File: src/rtl/track_recorder_if.sv
// Asynchronous cellular RAM write bus driven by the track recorder.
// The master modport is the recorder side; the slave modport is the memory/pad side.
interface track_recorder_if;
    logic [22:0] MemAdr;
    logic [15:0] MemDB_out;
    logic        MemDB_oe;
    logic        RamAdv;
    logic        RamClk;
    logic        RamCS;
    logic        MemOE;
    logic        MemWR;
    logic        RamLB;
    logic        RamUB;

    modport master (
        output MemAdr, MemDB_out, MemDB_oe,
        output RamAdv, RamClk, RamCS, MemOE, MemWR, RamLB, RamUB
    );

    modport slave (
        input MemAdr, MemDB_out, MemDB_oe,
        input RamAdv, RamClk, RamCS, MemOE, MemWR, RamLB, RamUB
    );
endinterface

File: src/rtl/track_recorder.sv
// Record path of the audio looper: buffers 8-bit samples and writes each one into
// a single byte lane of the 16-bit asynchronous RAM, one word address per sample.
module track_recorder #(
    parameter int          FIFO_DEPTH   = 4,
    parameter int          WRITE_CYCLES = 7,
    parameter logic [20:0] LAST_ADDR    = 21'h1FFFFF
) (
    input  logic                        clk,
    input  logic                        rst,
    input  logic                        record_en,
    input  logic                        track_select,
    input  logic                        sample_valid,
    input  logic [7:0]                  sample_in,
    track_recorder_if.master            mem,
    output logic                        busy,
    output logic                        done,
    output logic                        overflow,
    output logic [$clog2(FIFO_DEPTH):0] fifo_level
);
    localparam int PTR_W = $clog2(FIFO_DEPTH);
    localparam int LVL_W = PTR_W + 1;
    localparam int CNT_W = $clog2(WRITE_CYCLES + 1);
    localparam logic [CNT_W-1:0] CNT_LAST = CNT_W'(WRITE_CYCLES - 1);

    typedef enum logic [1:0] {IDLE, SETUP, WRITE, RECOVER} state_t;
    state_t state, state_next;

    logic             rec_en_q;
    logic             track_q;
    logic [20:0]      addr;
    logic [7:0]       data_q;
    logic [CNT_W-1:0] wr_cnt;
    logic [7:0]       fifo_mem [FIFO_DEPTH];
    logic [PTR_W-1:0] wr_ptr;
    logic [PTR_W-1:0] rd_ptr;
    logic [LVL_W-1:0] level;
    logic             full, empty, start, push, pop, stop, last_write;
    logic             cs_n, wr_n, lb_n, ub_n, db_oe;

    assign full       = (level == LVL_W'(FIFO_DEPTH));
    assign empty      = (level == '0);
    assign start      = record_en && !rec_en_q && !busy;
    assign push       = busy && sample_valid && !full;
    assign last_write = (state == RECOVER) && (addr == LAST_ADDR);

    // A recording ends either after the final address or when record_en is gone;
    // a write already in flight always runs through RECOVER first.
    always_comb begin
        state_next = state;
        pop        = 1'b0;
        stop       = 1'b0;
        case (state)
            IDLE: begin
                if (busy && !record_en) begin
                    stop = 1'b1;
                end else if (busy && !empty) begin
                    pop        = 1'b1;
                    state_next = SETUP;
                end
            end
            SETUP: state_next = WRITE;
            WRITE: begin
                if (wr_cnt == CNT_LAST) state_next = RECOVER;
            end
            RECOVER: begin
                state_next = IDLE;
                if (last_write || !record_en) stop = 1'b1;
            end
            default: state_next = IDLE;
        endcase
    end

    always_ff @(posedge clk or posedge rst) begin
        if (rst) begin
            state    <= IDLE;
            rec_en_q <= 1'b0;
            track_q  <= 1'b0;
            busy     <= 1'b0;
            done     <= 1'b0;
            overflow <= 1'b0;
            addr     <= '0;
            data_q   <= '0;
            wr_cnt   <= '0;
        end else begin
            state    <= state_next;
            rec_en_q <= record_en;
            done     <= last_write;
            if (start) begin
                busy     <= 1'b1;
                track_q  <= track_select;
                overflow <= 1'b0;
            end else begin
                if (stop) busy <= 1'b0;
                if (busy && sample_valid && full) overflow <= 1'b1;
            end
            if (start) begin
                addr <= '0;
            end else if (state == RECOVER) begin
                addr <= last_write ? '0 : addr + 21'd1;
            end
            if (pop) data_q <= fifo_mem[rd_ptr];
            if (pop) begin
                wr_cnt <= '0;
            end else if (state == WRITE) begin
                wr_cnt <= wr_cnt + CNT_W'(1);
            end
        end
    end

    always_ff @(posedge clk) begin
        if (push) fifo_mem[wr_ptr] <= sample_in;
    end

    always_ff @(posedge clk or posedge rst) begin
        if (rst) begin
            wr_ptr <= '0;
            rd_ptr <= '0;
            level  <= '0;
        end else if (start || stop) begin
            wr_ptr <= '0;
            rd_ptr <= '0;
            level  <= '0;
        end else begin
            if (push) wr_ptr <= wr_ptr + PTR_W'(1);
            if (pop)  rd_ptr <= rd_ptr + PTR_W'(1);
            if (push && !pop) begin
                level <= level + LVL_W'(1);
            end else if (pop && !push) begin
                level <= level - LVL_W'(1);
            end
        end
    end

    // Strobes are registered from the next state so they switch glitch-free and
    // MemWR only moves one cycle after address, data and lane strobes settle.
    always_ff @(posedge clk or posedge rst) begin
        if (rst) begin
            cs_n  <= 1'b1;
            wr_n  <= 1'b1;
            lb_n  <= 1'b1;
            ub_n  <= 1'b1;
            db_oe <= 1'b0;
        end else begin
            cs_n  <= (state_next == IDLE);
            wr_n  <= (state_next != WRITE);
            lb_n  <= (state_next == IDLE) || track_q;
            ub_n  <= (state_next == IDLE) || !track_q;
            db_oe <= (state_next != IDLE);
        end
    end

    assign mem.MemAdr    = {2'b00, addr};
    assign mem.MemDB_out = track_q ? {data_q, 8'h00} : {8'h00, data_q};
    assign mem.MemDB_oe  = db_oe;
    assign mem.RamAdv    = cs_n;
    assign mem.RamClk    = cs_n;
    assign mem.RamCS     = cs_n;
    assign mem.MemOE     = 1'b1;
    assign mem.MemWR     = wr_n;
    assign mem.RamLB     = lb_n;
    assign mem.RamUB     = ub_n;
    assign fifo_level    = level;
endmodule
File: src/flat_wrapper.sv
// flat-port wrapper written by rule: the top's interface ports become plain ports
module track_recorder_flat 
#(
    parameter int          FIFO_DEPTH   = 4,
    parameter int          WRITE_CYCLES = 7,
    parameter logic [20:0] LAST_ADDR    = 21'h1FFFFF
)
  (clk, rst, record_en, track_select, sample_valid, sample_in, busy, done, overflow, fifo_level, mem_MemAdr, mem_MemDB_out, mem_MemDB_oe, mem_RamAdv, mem_RamClk, mem_RamCS, mem_MemOE, mem_MemWR, mem_RamLB, mem_RamUB);
  track_recorder_if mem_i ();
  input  logic clk;
  input  logic rst;
  input  logic record_en;
  input  logic track_select;
  input  logic sample_valid;
  input  logic [7:0] sample_in;
  output logic busy;
  output logic done;
  output logic overflow;
  output logic [$clog2(FIFO_DEPTH):0] fifo_level;
  output wire logic [$bits(mem_i.MemAdr)-1:0] mem_MemAdr;
  output wire logic [$bits(mem_i.MemDB_out)-1:0] mem_MemDB_out;
  output wire logic [$bits(mem_i.MemDB_oe)-1:0] mem_MemDB_oe;
  output wire logic [$bits(mem_i.RamAdv)-1:0] mem_RamAdv;
  output wire logic [$bits(mem_i.RamClk)-1:0] mem_RamClk;
  output wire logic [$bits(mem_i.RamCS)-1:0] mem_RamCS;
  output wire logic [$bits(mem_i.MemOE)-1:0] mem_MemOE;
  output wire logic [$bits(mem_i.MemWR)-1:0] mem_MemWR;
  output wire logic [$bits(mem_i.RamLB)-1:0] mem_RamLB;
  output wire logic [$bits(mem_i.RamUB)-1:0] mem_RamUB;
  assign mem_MemAdr = mem_i.MemAdr;
  assign mem_MemDB_out = mem_i.MemDB_out;
  assign mem_MemDB_oe = mem_i.MemDB_oe;
  assign mem_RamAdv = mem_i.RamAdv;
  assign mem_RamClk = mem_i.RamClk;
  assign mem_RamCS = mem_i.RamCS;
  assign mem_MemOE = mem_i.MemOE;
  assign mem_MemWR = mem_i.MemWR;
  assign mem_RamLB = mem_i.RamLB;
  assign mem_RamUB = mem_i.RamUB;
  track_recorder #(.FIFO_DEPTH(FIFO_DEPTH), .WRITE_CYCLES(WRITE_CYCLES), .LAST_ADDR(LAST_ADDR)) u_core (.clk(clk), .rst(rst), .record_en(record_en), .track_select(track_select), .sample_valid(sample_valid), .sample_in(sample_in), .mem(mem_i), .busy(busy), .done(done), .overflow(overflow), .fifo_level(fifo_level));
endmodule
File: config.mk
export PLATFORM = asap7
export DESIGN_NAME = track_recorder_flat
export DESIGN_NICKNAME = d
export VERILOG_FILES = /design/src/rtl/track_recorder_if.sv /design/src/rtl/track_recorder.sv /design/src/flat_wrapper.sv
export SDC_FILE = /design/constraint.sdc
export NUM_CORES = 1
export LEC_CHECK = 0
export ABC_CLOCK_PERIOD_IN_PS = 820
export BUFFER_PORTS_ARGS = -buffer_cell BUFx4_ASAP7_75t_R
export CAP_MARGIN = 20
export CORE_ASPECT_RATIO = 0.5
export CORE_MARGIN = 1
export CORE_UTILIZATION = 60
export CORNER = WC
export DETAILED_ROUTE_END_ITERATION = 16
export HOLD_SLACK_MARGIN = 10.0
export MAX_ROUTING_LAYER = M5
export PLACE_DENSITY = 0.84
export RECOVER_POWER = 25
export SYNTH_ARGS = -nofsm -noshare
export SYNTH_HDL_FRONTEND = slang
export SYNTH_SLANG_ARGS = --single-unit
File: constraint.sdc
# times in ps, capacitances in fF
create_clock -name clk -period 820 [get_ports clk]
set_input_delay 82 -clock clk [delete_from_list [all_inputs] [get_ports clk]]
set_output_delay 82 -clock clk [all_outputs]
set_load 0.5 [all_outputs]
Word level (Yosys, flattened, before mapping) --
Memories as Yosys holds them, arrays and structs flattened. A register that Yosys moved wholly into a read port is not among the register bits. Index checks and enable logic that the tools add are counted.
Storage, ports and cells: memory bits (writable) 32, flip-flop bits (word level) 43, input port bits 13, output and inout port bits 53, memories 1
Operators by class: multiplexer cells 29, equality and inequality tests 7, $add $sub $neg 6, reduce and logical (&&, ||, !) cells 33
Memory list:
- u_core.fifo_mem | words 4, bits a word 8, read ports 1, clocked after Yosys merged registers in 1, write ports 1, RTL line track_recorder.sv:33 | logic [7:0] fifo_mem [FIFO_DEPTH];
Operators by type and width (number):
- 21-bit two-way mux | 3
- 21-bit by 1-bit adder with 21-bit output, second input constant | 1
- 21-bit == test, second input constant | 1
- 16-bit two-way mux | 1
- 3-bit two-way mux | 5
- 2-bit two-way mux | 7
- 2-bit nonzero test | 7
- 1-bit two-way mux | 11
- 1-bit logical AND | 10
- 1-bit zero test | 8
- 2-bit one-hot mux with 4 select lines | 1
- 3-bit by 1-bit adder with 3-bit output, second input constant | 2
- 3-bit == test, second input constant | 2
- 2-bit by 1-bit adder with 2-bit output, second input constant | 2
- 2-bit == test, second input constant | 2
- 2-bit zero test | 2
- 1-bit logical OR | 4
- 3-bit zero test | 1
- 3-bit nonzero test | 1
- 3-bit by 1-bit subtractor with 3-bit output, second input constant | 1
- 2-bit by 1-bit == test with 1-bit output, second input constant | 1
- 2-bit != test, second input constant | 1
- 1-bit one-hot mux with 2 select lines | 1

Longest topological paths before layout --
Gate-level depths: netlist of run 1.
depth in word-level cells 10, gate-level depth with buffers 8, depth with buffers taken out 5

Worst setup path before layout of run 1 --
No wires, ideal clock.
path kind register to register, start point register u_core.state[1], end point register u_core.addr[18], setup slack 314.9 ps, data arrival time 472.6 ps, required time 787.5 ps, library setup time 32.5 ps, period minus slack after synthesis 505.1 ps, stages on the path, launching flop included 7, cells stage by stage DFFASRHQNx1 -> OR5x2 -> OR3x2 -> OR5x2 -> OAI21x1 -> OA211x2 -> BUFx6f
On the way: word-level cells in the longest chain between the ends 5, elaborated cells on any way between the ends 6, classes of those cells eq/ne: 1; mux: 3; reduce/logical: 2
Ends and longest elaborated chain:
- start, declared | RTL line track_recorder.sv:26 | state_t state, state_next;
- start signal, assigned | RTL line track_recorder.sv:85 | state <= state_next;
- 2-bit == test (*) | RTL line track_recorder.sv:44, track_recorder.sv:98
- 1-bit logical AND | RTL line track_recorder.sv:44 | assign last_write = (state == RECOVER) && (addr == LAST_ADDR);
- 21-bit two-way mux | RTL line track_recorder.sv:99 | addr <= last_write ? '0 : addr + 21'd1;
- 21-bit two-way mux | RTL line track_recorder.sv:98 | end else if (state == RECOVER) begin
- 21-bit two-way mux | RTL line track_recorder.sv:96 | if (start) begin
- end signal, assigned | RTL line track_recorder.sv:99
- end, declared | RTL line track_recorder.sv:30 | logic [20:0] addr;
Mark *: on every way between the ends. The rest lies on a longest branch, timed or not. The select of a mux whose other input is x is not followed. A chain may end at the register's enable or synchronous reset.

Worst setup path in the final report of run 1 --
start point register u_core.state[0], end point register u_core.addr[18]
The elaborated chain is that of the path after synthesis.

==> run metrics, run 1 <==
outcome finished, violations left; failing checks slew limit; pwr/cell area about 5800 nW/um2; post-layout min period between 500 and 600 ps; die area between 100 and 150 um2; Die Span Y about 9 um; largest family of logic cells by synthesized area simple AND/OR/NAND/NOR gates; drt drc 0; Sink Count a little over 80; WP data required slightly below 900 ps; Setup violations, final 0; beginning of the worst hold path record_en; post-synthesis sequential area ratio between 40% and 50%; antenna diode count 0; distinct cell type count after synthesis 34; Syn Inst Count between 400 and 500; CTS max path bufs 2; Placed Area approximately 67 um2; M2 usage between 10% and 20%; clock skew roughly 6.0 ps; slew margin rel. -10.44%; Final Core Density 73.00%; simple-gate share of the synthesized area a little under a quarter; Worst Setup Start Kind flip-flop; vias per inst ~6.5; sequential share of power a little over two fifths; Iteration-0 DRC Markers just over 80; pre-CTS WS ~320 ps; hold depth 2; Worst-Margin Slew 353.4 ps; Clock power frac ~16%; I/O Buffers just over 60; CP arrival approximately 570 ps; Setup CP Type reg -> reg; leak pwr approximately 770 nW; Sw Share between 30% and 40%; flop and latch count out of synthesis between 80 and 90; most frequent CP cell OR5x2; max incr delay on CP approximately 140 ps; area grow syn2layout 16.46%; Max Fclk a little under 2000 MHz; std cell rows 25; Pins Over Slew Limit 28; post-DP HPWL just under 700 um; Crit path depth 5; vias in the first global route around 3600; Net Switching 0.0001251 W; Adder-Cell Fraction of Synth Area 0%; Synth Warn # 1; CP max-delay cell DFFASRHQNx1; Comb pwr share 41.4%; final setup TNS 0 ps; DIE WIDTH 16.05 um; synthesized area between 50 and 60 um2; RSZ-0062 raised after global routing no; post-CTS setup buffers 0; crit path max fanout 8; max-cap violations 0; post-route cell area roughly 69 um2; Total Routed Length 955 um; first-pass GRT wire length between 1.5 and 2 mm; CP Capture Type flip-flop; total core area between 90 and 100 um2; CTS Buf Count 9; GR Overflow Total 0; register clock-pin slew on the reported worst setup and hold paths ~36 ps; Ports 66; Final nets between 500 and 600; via count about 3800; Initial Utilization 62.69%; xor/xnor share of the synthesized area approximately 3%; grt peak-use layer M2; Worst R2R Start u_core.state[0]; drt first pass iters 4; fraction of layout cells with a size suffix above 1 between 30% and 40%; Critical Path, Cell by Cell OR5x2 > OR3x2 > OR5x2 > OAI21x1 > OA211x2; post-synthesis area per instance 0.1364 um2; Int Pwr 0.0002708 W; worst r2r path cells 5; CTS tree built; period utilization between 60% and 70%; Worst VDD drop ~1.7 mV; cell family with most CP delay simple AND/OR/NAND/NOR gates; Hold Vio Cnt, Final 0; Routed Antenna Nets 0; Compound-Gate Fraction of Synth Area approximately 16%; # H-tree levels 3; GRT Total Usage 11.38%; routing usage on M3 17.68%; largest net degree at the start of global routing 28; Setup crit start u_core.state[0]; HP Class in -> reg; Critical path buffers and inverters 0; Final GP Congestion 0.5968; fin worst setup slack 313.5 ps; drt wl/cell around 1.6 um; M4 GRT Util 2.872%; clock latency on the worst-skew pair 93 ps; CTS root buffer BUFx4
-- worst reg2reg max path, delay by kind of cell, from the launching register on --
kind	cells	stage delay (ps)
AOI/OAI and AO/OA	2	65
DFF	1	136
and+or+nand+nor	3	279
-- logic make-up after synthesis --
kind of cell           count (synthesis)
AO/OA/AOI/OAI                         91
buffers and inverters                 97
AND/OR/NAND/NOR                      150
XOR/XNOR                              11
other                                  2
flip-flops                            83
-- flip-flops by register name, summed over array words and instances, names as in the netlist, 2 cells and up --
| signal | flops |
|---|---|
| u_core.fifo_mem | 32 |
| u_core.addr | 21 |
| u_core.data_q | 8 |
| u_core.fifo_level | 3 |
| u_core.wr_cnt | 3 |
| u_core.rd_ptr | 2 |
| u_core.state | 2 |
| u_core.wr_ptr | 2 |
-- power by group through the flow --
| stage | clock network [W] | logic, W | registers [W] |
|---|---|---|---|
| detailed placement | 0 | 0.000164 | 0.000173 |
| CTS | 0.0000629 | 0.000165 | 0.000170 |
| finish | 0.0000621 | 0.000164 | 0.000170 |
| floorplan | 0 | 0.000139 | 0.000162 |
| global placement | 0 | 0.000163 | 0.000173 |
| global route | 0.0000656 | 0.000174 | 0.000173 |
-- through the flow --
| stage | total power [W] | std cells | hold slack, ps |
|---|---|---|---|
| detailed placement | 0.0003375 | 570 | 94.12 |
| global route | 0.0004132 | 587 | 22.02 |
| floorplan | 0.0003009 | 486 | 63.14 |
| global placement | 0.0003351 | 570 | 93.23 |
| finish | 0.0003967 | 587 | 28.66 |
| CTS | 0.0003985 | 587 | 25.98 |
-- metal layers --
layer	wire length (um)	up-vias	share of wire [%]
M1	-	1535	-
M2	374	2038	39
M3	469	215	49
M4	78	48	8.2
M5	32	0	3.4
M6	0	0	0
M7	0	-	0
-- synth_stat cells, drive strengths merged --
cell	number	area (um2)
AO21	33	2.901
DFFHQN	32	9.331
OR3	14	1.239
OAI21	8	0.9331
AND4	2	0.2187
OR4	9	0.9477
AND2	27	2.362
AND5	1	0.2916
AND3	22	1.925
OR2	4	0.3499
TIEHI	1	0.04374
OA211	21	2.449
INV	67	2.931
AOI22	1	0.1458
AOI21	8	0.9331
BUF	30	2.420
XNOR2	10	1.618
NAND3	1	0.1604
TIELO	1	0.04374
NAND2	41	3.587
NOR2	25	2.187
DFFASRHQN	51	19.33
OR5	4	0.4957
OA21	19	1.939
AO211	1	0.2333
XOR2	1	0.1604
-- layout by cell type, fill, tap and decap left out, types with 2 or more instances in the layout --
master       count
AND2x2          27
AND3x1          22
AO21x1          32
AOI21x1          8
BUFx2            4
BUFx4           71
DFFASRHQNx1     51
DFFHQNx1        32
INVx1           67
INVx3            2
NAND2x1         41
NOR2x1          25
OA211x2         21
OA21x2          19
OAI21x1          8
OR2x2            4
OR3x1           13
OR4x1            7
OR4x2            2
OR5x1            2
OR5x2            2
TIEHIx1         52
TIELOx1          2
XNOR2x2          9
-- final cells by class --
cell class,count,area [um2]
Tap cell,50,1.458
Clock buffer,13,1.633
Fill cell,523,25.49
Sequential cell,83,28.66
Clock inverter,3,0.2479
Tie cell,54,2.362
Multi-Input combinational cell,252,25.08
Timing Repair Buffer,65,6.546
Inverter,67,2.931
-- path summary, 6_finish.rpt --
kind / endpoint / slack (ps)
setup / recovery: u_core.addr[18] / 313
hold / removal: u_core.rec_en_q / 29
setup reg to reg: u_core.addr[18] / 313
hold reg to reg: u_core.data_q[4] / 94
max in group asynchronous: u_core.mem.MemWR / 474
min in group asynchronous: u_core.mem.MemDB_oe / 88
-- what timing repair did --
action | in CTS | in global routing
hold buffers | 1 | 0
gates resized for setup | 0 | 0
endpoints found under the hold margin | 1 | 0
No activity file was read; power rests on OpenSTA's default activity.
==> run 2: changes to the inputs <==
--- a/config.mk
+++ b/config.mk
@@ -5,17 +5,18 @@
 export SDC_FILE = /design/constraint.sdc
 export NUM_CORES = 1
 export LEC_CHECK = 0
-export ABC_CLOCK_PERIOD_IN_PS = 820
+export ABC_AREA = 1
+export ABC_CLOCK_PERIOD_IN_PS = 472
 export BUFFER_PORTS_ARGS = -buffer_cell BUFx4_ASAP7_75t_R
 export CAP_MARGIN = 20
 export CORE_ASPECT_RATIO = 0.5
 export CORE_MARGIN = 1
-export CORE_UTILIZATION = 60
+export CORE_UTILIZATION = 58
 export CORNER = WC
 export DETAILED_ROUTE_END_ITERATION = 16
 export HOLD_SLACK_MARGIN = 10.0
 export MAX_ROUTING_LAYER = M5
-export PLACE_DENSITY = 0.84
+export PLACE_DENSITY = 0.82
 export RECOVER_POWER = 25
 export SYNTH_ARGS = -nofsm -noshare
 export SYNTH_HDL_FRONTEND = slang
==> constraint.sdc (replaced) <==
# times in ps, capacitances in fF
create_clock -name clk -period 472 [get_ports clk]
set_input_delay 47.2 -clock clk [delete_from_list [all_inputs] [get_ports clk]]
set_output_delay 47.2 -clock clk [all_outputs]
set_load 0.5 [all_outputs]
==> run metrics, run 2 <==
Synth Warn # 1; Routed Antenna Nets 0; Power, Total approximately 0.00068 W; Initial Utilization about three fifths; CP max-delay cell DFFASRHQNx1; synth top area cells DFFASRHQNx1, DFFHQNx1, NAND2x1, NOR2x1, AO21x1; distinct cell type count after synthesis 28; total core area ~100 um2; Final GP Congestion roughly 0.62; largest net degree at the start of global routing 32; Final nets roughly 600; Largest register FFs 32; CTS max path bufs 2; post-synthesis sequential area ratio a little under half; leak pwr 832.4 nW; max-cap violations 0; CP arrival about 500 ps; clock skew approximately 6.5 ps; Sink Count between 80 and 90; ys flop type DFFASRHQNx1; Worst Setup Start Kind flip-flop; drt drc 0; std cell rows 26; drt wl/cell ~1.6 um; M2 usage between 10% and 20%; Placed Area a little over 70 um2; antenna diode count 0; synthesized area a little over 60 um2; post-CTS setup buffers 0; Int Pwr 0.0004324 W; fraction of layout cells with a size suffix above 1 27.06%; CTS Buf Count 9; Hold-fix buffers, CTS 11; RSZ-0062 raised after global routing no; routing usage on M3 16.81%; PostCTS Resize Cnt 0; async set-or-reset flop fraction in the synthesized netlist roughly three fifths; Syn Inst Count roughly 460; GR Overflow Total 0; post-synthesis area per instance 0.1351 um2; CP Capture Type flip-flop; Setup violations, final 0; pwr/cell area around 9100 nW/um2; xor/xnor share of the synthesized area ~1.0%; Setup CP Type reg -> reg; Pins Over Slew Limit 32; I/O Buffers 62; register clock-pin slew on the reported worst setup and hold paths slightly below 40 ps; cell family with most CP delay simple AND/OR/NAND/NOR gates; R2R setup slack between 40 and 50 ps; worst r2r path cells 6; Yosys top cell by area DFFASRHQNx1; max incr delay on CP between 100 and 150 ps; Worst VDD drop about 2.8 mV; pre-CTS WS between 50 and 60 ps; FF-to-FF End u_core.addr[9]; Critical Path, Cell by Cell NOR2x1 > INVx1 > NOR2x1 > INVx1 > OR3x1 > AOI21x1; largest registers u_core.fifo_mem: 32 flops, u_core.addr: 21 flops, u_core.data_q: 8 flops; failing checks slew limit; clock latency on the worst-skew pair between 90 and 100 ps; Worst-Margin Slew about 420 ps; synth cell count leaders NAND2x1, NOR2x1, INVx1; vias in the first global route just under 4000; simple-gate share of the synthesized area between 20 and 30%; leading cell type in the layout, fill and taps excluded BUFx4; crit path max fanout 8; HP Class in -> reg; area grow syn2layout 18.63%; via count about 4200; die area between 150 and 200 um2; outcome finished, violations left; fin worst setup slack between 40 and 50 ps; Worst R2R Start u_core.state[1]; beginning of the worst hold path record_en; drt first pass iters 4; Comb pwr share 44.5%; Hold Vio Cnt, Final 0; Max Fclk around 2400 MHz; flop and latch count out of synthesis 83; # H-tree levels 3; period utilization 89.89%; Hold Path Sink u_core.rec_en_q; CTS root buffer BUFx4; sequential share of power a little over two fifths; final setup TNS 0 ps; largest family of logic cells by synthesized area simple AND/OR/NAND/NOR gates; most common cell in the synthesized netlist NAND2x1; CTS tree built; post-route cell area between 70 and 80 um2; Total Routed Length roughly 1.0 mm; Die Span Y between 9 and 10 um; hold depth 3; grt peak-use layer M2; Synth top area share about 31%; DIE WIDTH 16.66 um; vias per inst roughly 6.5; slew margin rel. -32.64%; Ports between 60 and 70; GRT Total Usage a little over a tenth; Sw Share between 30% and 40%; M4 GRT Util between 2 and 3%; WP data required between 500 and 600 ps; post-DP HPWL 766.3 um; Iteration-0 DRC Markers 62; Adder-Cell Fraction of Synth Area 0%; first-pass GRT wire length roughly 1.7 mm; most frequent cells in the layout BUFx4, NAND2x1, NOR2x1; Critical path buffers and inverters 2; post-layout min period approximately 420 ps; Compound-Gate Fraction of Synth Area between 10% and 20%; Net Switching between 0.0002 and 0.00025 W; Clock power frac ~14%; register name with the most flops u_core.fifo_mem
==> run 2: cells by family (layout without fill, tap and decap cells) <==
kind of cell	Yosys count	after routing
other	2	54
XOR/XNOR	4	4
buffers and inverters	78	160
AO/OA/AOI/OAI	112	112
AND/OR/NAND/NOR	182	182
flip-flops	83	83
==> run 2: layer usage <==
metal / up-vias / wire [um]
M1: 1667 / -
M2: 2242 / 399
M3: 219 / 506
M4: 51 / 82
M5: 0 / 39
M6: 0 / 0
M7: - / 0
==> run 2: layout make-up <==
cell class	instances	area, um2
clock buffers	10	0.9914
clock inverters	6	0.5395
fillers	587	28.45
inverters	58	2.595
multi-input cells	298	29.13
flip-flops and latches	83	28.66
well taps	52	1.516
tie cells	54	2.362
repair buffers	86	8.106
==> run 2: power by group through the flow <==
stage	Sequential, W	Clock [W]	Combinational (W)
2_1_floorplan	0.000282	0	0.000233
3_3_place_gp	0.000286	0	0.000297
3_5_place_dp	0.000287	0	0.000301
4_1_cts	0.000282	0.0000943	0.000303
5_1_grt	0.000286	0.0000992	0.000317
6_report	0.000282	0.0000930	0.000301
==> run 2: metrics by stage <==
step	cells	hold slack, ps	util, %
after floorplan	513	28.34	-
after global placement	619	70.77	69.89
after detailed placement	619	70.90	69.89
after CTS	646	10.06	72.17
after global routing	647	13.18	72.21
final	647	19.84	72.21
==> run 2: worst max-delay path by stage <==
stage | from | end | slack [ps] | depth (start not counted)
finish | u_core.state[1] | u_core.addr[9] | 48 | 6
global route | u_core.state[1] | u_core.addr[9] | 28 | 6
CTS | u_core.busy | u_core.fifo_level[1] | 49 | 8
detailed placement | u_core.busy | u_core.fifo_mem[0][5] | 53 | 6
global placement | u_core.state[1] | u_core.addr[9] | 59 | 6
floorplan | u_core.busy | u_core.fifo_mem[0][7] | 58 | 7
==> run 2: worst min-delay path: stages <==
cell   delay, ps
BUFx2         23
BUFx4         41
BUFx2         30
==> run 3: changes to the inputs <==
--- a/config.mk
+++ b/config.mk
@@ -6,7 +6,7 @@
 export NUM_CORES = 1
 export LEC_CHECK = 0
 export ABC_AREA = 1
-export ABC_CLOCK_PERIOD_IN_PS = 472
+export ABC_CLOCK_PERIOD_IN_PS = 405
 export BUFFER_PORTS_ARGS = -buffer_cell BUFx4_ASAP7_75t_R
 export CAP_MARGIN = 20
 export CORE_ASPECT_RATIO = 0.5
==> constraint.sdc (replaced) <==
# times in ps, capacitances in fF
create_clock -name clk -period 405 [get_ports clk]
set_input_delay 40.5 -clock clk [delete_from_list [all_inputs] [get_ports clk]]
set_output_delay 40.5 -clock clk [all_outputs]
set_load 2 [all_outputs]
==> run metrics, run 3 (synthesis results as in run 2) <==
DIE WIDTH 16.66 um; worst hold margin around 16 ps; largest registers u_core.fifo_mem: 32 flops, u_core.addr: 21 flops, u_core.data_q: 8 flops; RSZ-0062 raised after global routing yes; clock latency on the worst-skew pair just under 100 ps; clock skew 8.304 ps; Power, Total 0.0008482 W; WP data required approximately 470 ps; vias in the first global route 4030; # H-tree levels 3; Hold Vio Cnt, Final 0; pwr/cell area about 11000 nW/um2; largest net degree at the start of global routing 29; vias per inst between 6 and 7; Max Fclk 2560 MHz; most frequent CP cell BUFx2; leading cell type in the layout, fill and taps excluded BUFx4; Pins Over Slew Limit 29; GRT Total Usage about an eighth; crit path max fanout 5; HP Class in -> reg; Final GP Congestion 0.6203; post-layout min period 390.6 ps; total core area roughly 100 um2; period utilization 96.44%; Worst VDD drop about 3.0 mV; Total Routed Length between 1 and 1.5 mm; outcome finished, violations left; cell family with most CP delay buffers and inverters; I/O Buffers 62; via count 4316; std cell rows 26; Sink Count 83; Routed Antenna Nets 0; Critical path buffers and inverters 3; R2R setup slack between 10 and 15 ps; drt first pass iters 2; Worst-Margin Slew around 380 ps; Iteration-0 DRC Markers 78; slew margin rel. -20.01%; CTS Buf Count 9; Final nets between 600 and 700; Critical Path, Cell by Cell BUFx2 > NAND3x1 > BUFx2 > NAND2x2 > BUFx2 > AO21x1 > OAI21x1; CP max-delay cell DFFASRHQNx1; most frequent cells in the layout BUFx4, NAND2x1, NOR2x1; Setup CP Type reg -> reg; CTS root buffer BUFx4; area grow syn2layout 22.87%; die area about 160 um2; Placed Cells ~640; Largest register FFs 32; Worst Setup Start Kind flip-flop; drt drc 0; failing checks slew limit; Ports 66; max-cap violations 0; post-DP HPWL ~810 um; CTS tree built; Setup violations, final 0; register name with the most flops u_core.fifo_mem; leak pwr 889.0 nW; GR Overflow Total 0; Die Span Y 9.329 um; final setup TNS 0 ps; antenna diode count 0; fraction of layout cells with a size suffix above 1 roughly 30%; CP Capture Type flip-flop; CP arrival 453 ps; drt wl/cell approximately 1.6 um; first-pass GRT wire length between 1.5 and 2 mm; Initial Utilization slightly above 60%; register clock-pin slew on the reported worst setup and hold paths 42 ps; post-route insts no fill 668; max incr delay on CP 114 ps; CTS max path bufs 2
==> run 3: changes by cell type in the layout (fill, tap and decap cells not counted), sizes merged <==
cell     delta
BUF        +22
CKINVDC     +1
INV         -2
==> run 3: path summary, 6_finish.rpt <==
path | cells after the start | start | end
setup / recovery | 7 | u_core.fifo_level[0] | u_core.data_q[7]
hold / removal | 3 | sample_in[1] | u_core.fifo_mem[2][1]
setup reg to reg | 7 | u_core.fifo_level[0] | u_core.data_q[7]
hold reg to reg | 1 | u_core.addr[20] | u_core.addr[20]
max in group asynchronous | 4 | rst | u_core.data_q[4]
min in group asynchronous | 3 | rst | u_core.addr[19]
==> run 3: power breakdown <==
group / switching, W / internal (W) / total, W
logic: 0.000190 / 0.000204 / 0.000394
clock network: 0.0000711 / 0.0000591 / 0.000130
registers: 0.0000507 / 0.000273 / 0.000324
==> run 3: metrics by stage <==
step | setup slack [ps] | utilization [%] | cell area [um2]
global route | -1.340 | 74.79 | 76.55
global placement | 16.96 | 71.48 | 73.16
CTS | 3.499 | 74.53 | 76.28
floorplan | -0.1177 | - | 64.92
finish | 14.44 | 74.79 | 76.55
detailed placement | 11.00 | 71.48 | 73.16
==> run 3: worst min-delay path: cells and delay by family <==
kind / cells / cell delay, ps
AO/OA/AOI/OAI: 1 / 36
buffers and inverters: 2 / 63
==> run 3: layout make-up <==
cell class | instances | area (um2)
Sequential cell | 83 | 28.66
Inverter | 58 | 2.610
Multi-Input combinational cell | 298 | 29.19
Tap cell | 52 | 1.516
Clock inverter | 5 | 0.7290
Clock buffer | 11 | 1.429
Fill cell | 545 | 25.81
Timing Repair Buffer | 107 | 10.05
Tie cell | 54 | 2.362
==> run 3: what timing repair did <==
action,4_1_cts,5_1_grt
resized for setup,1,1
setup buffers,0,2
endpoints found under the hold margin,57,1
endpoints found under the setup margin,8,9
hold buffers,13,1
pin swaps,0,2
==> run 3: routing by layer <==
metal / global-route usage [%] / up-vias / wire length [um]
M1: - / 1709 / -
M2: 19.85 / 2347 / 419
M3: 17.91 / 212 / 544
M4: 3.148 / 48 / 86
M5: 2.810 / 0 / 40
M6: - / 0 / 0
M7: - / - / 0
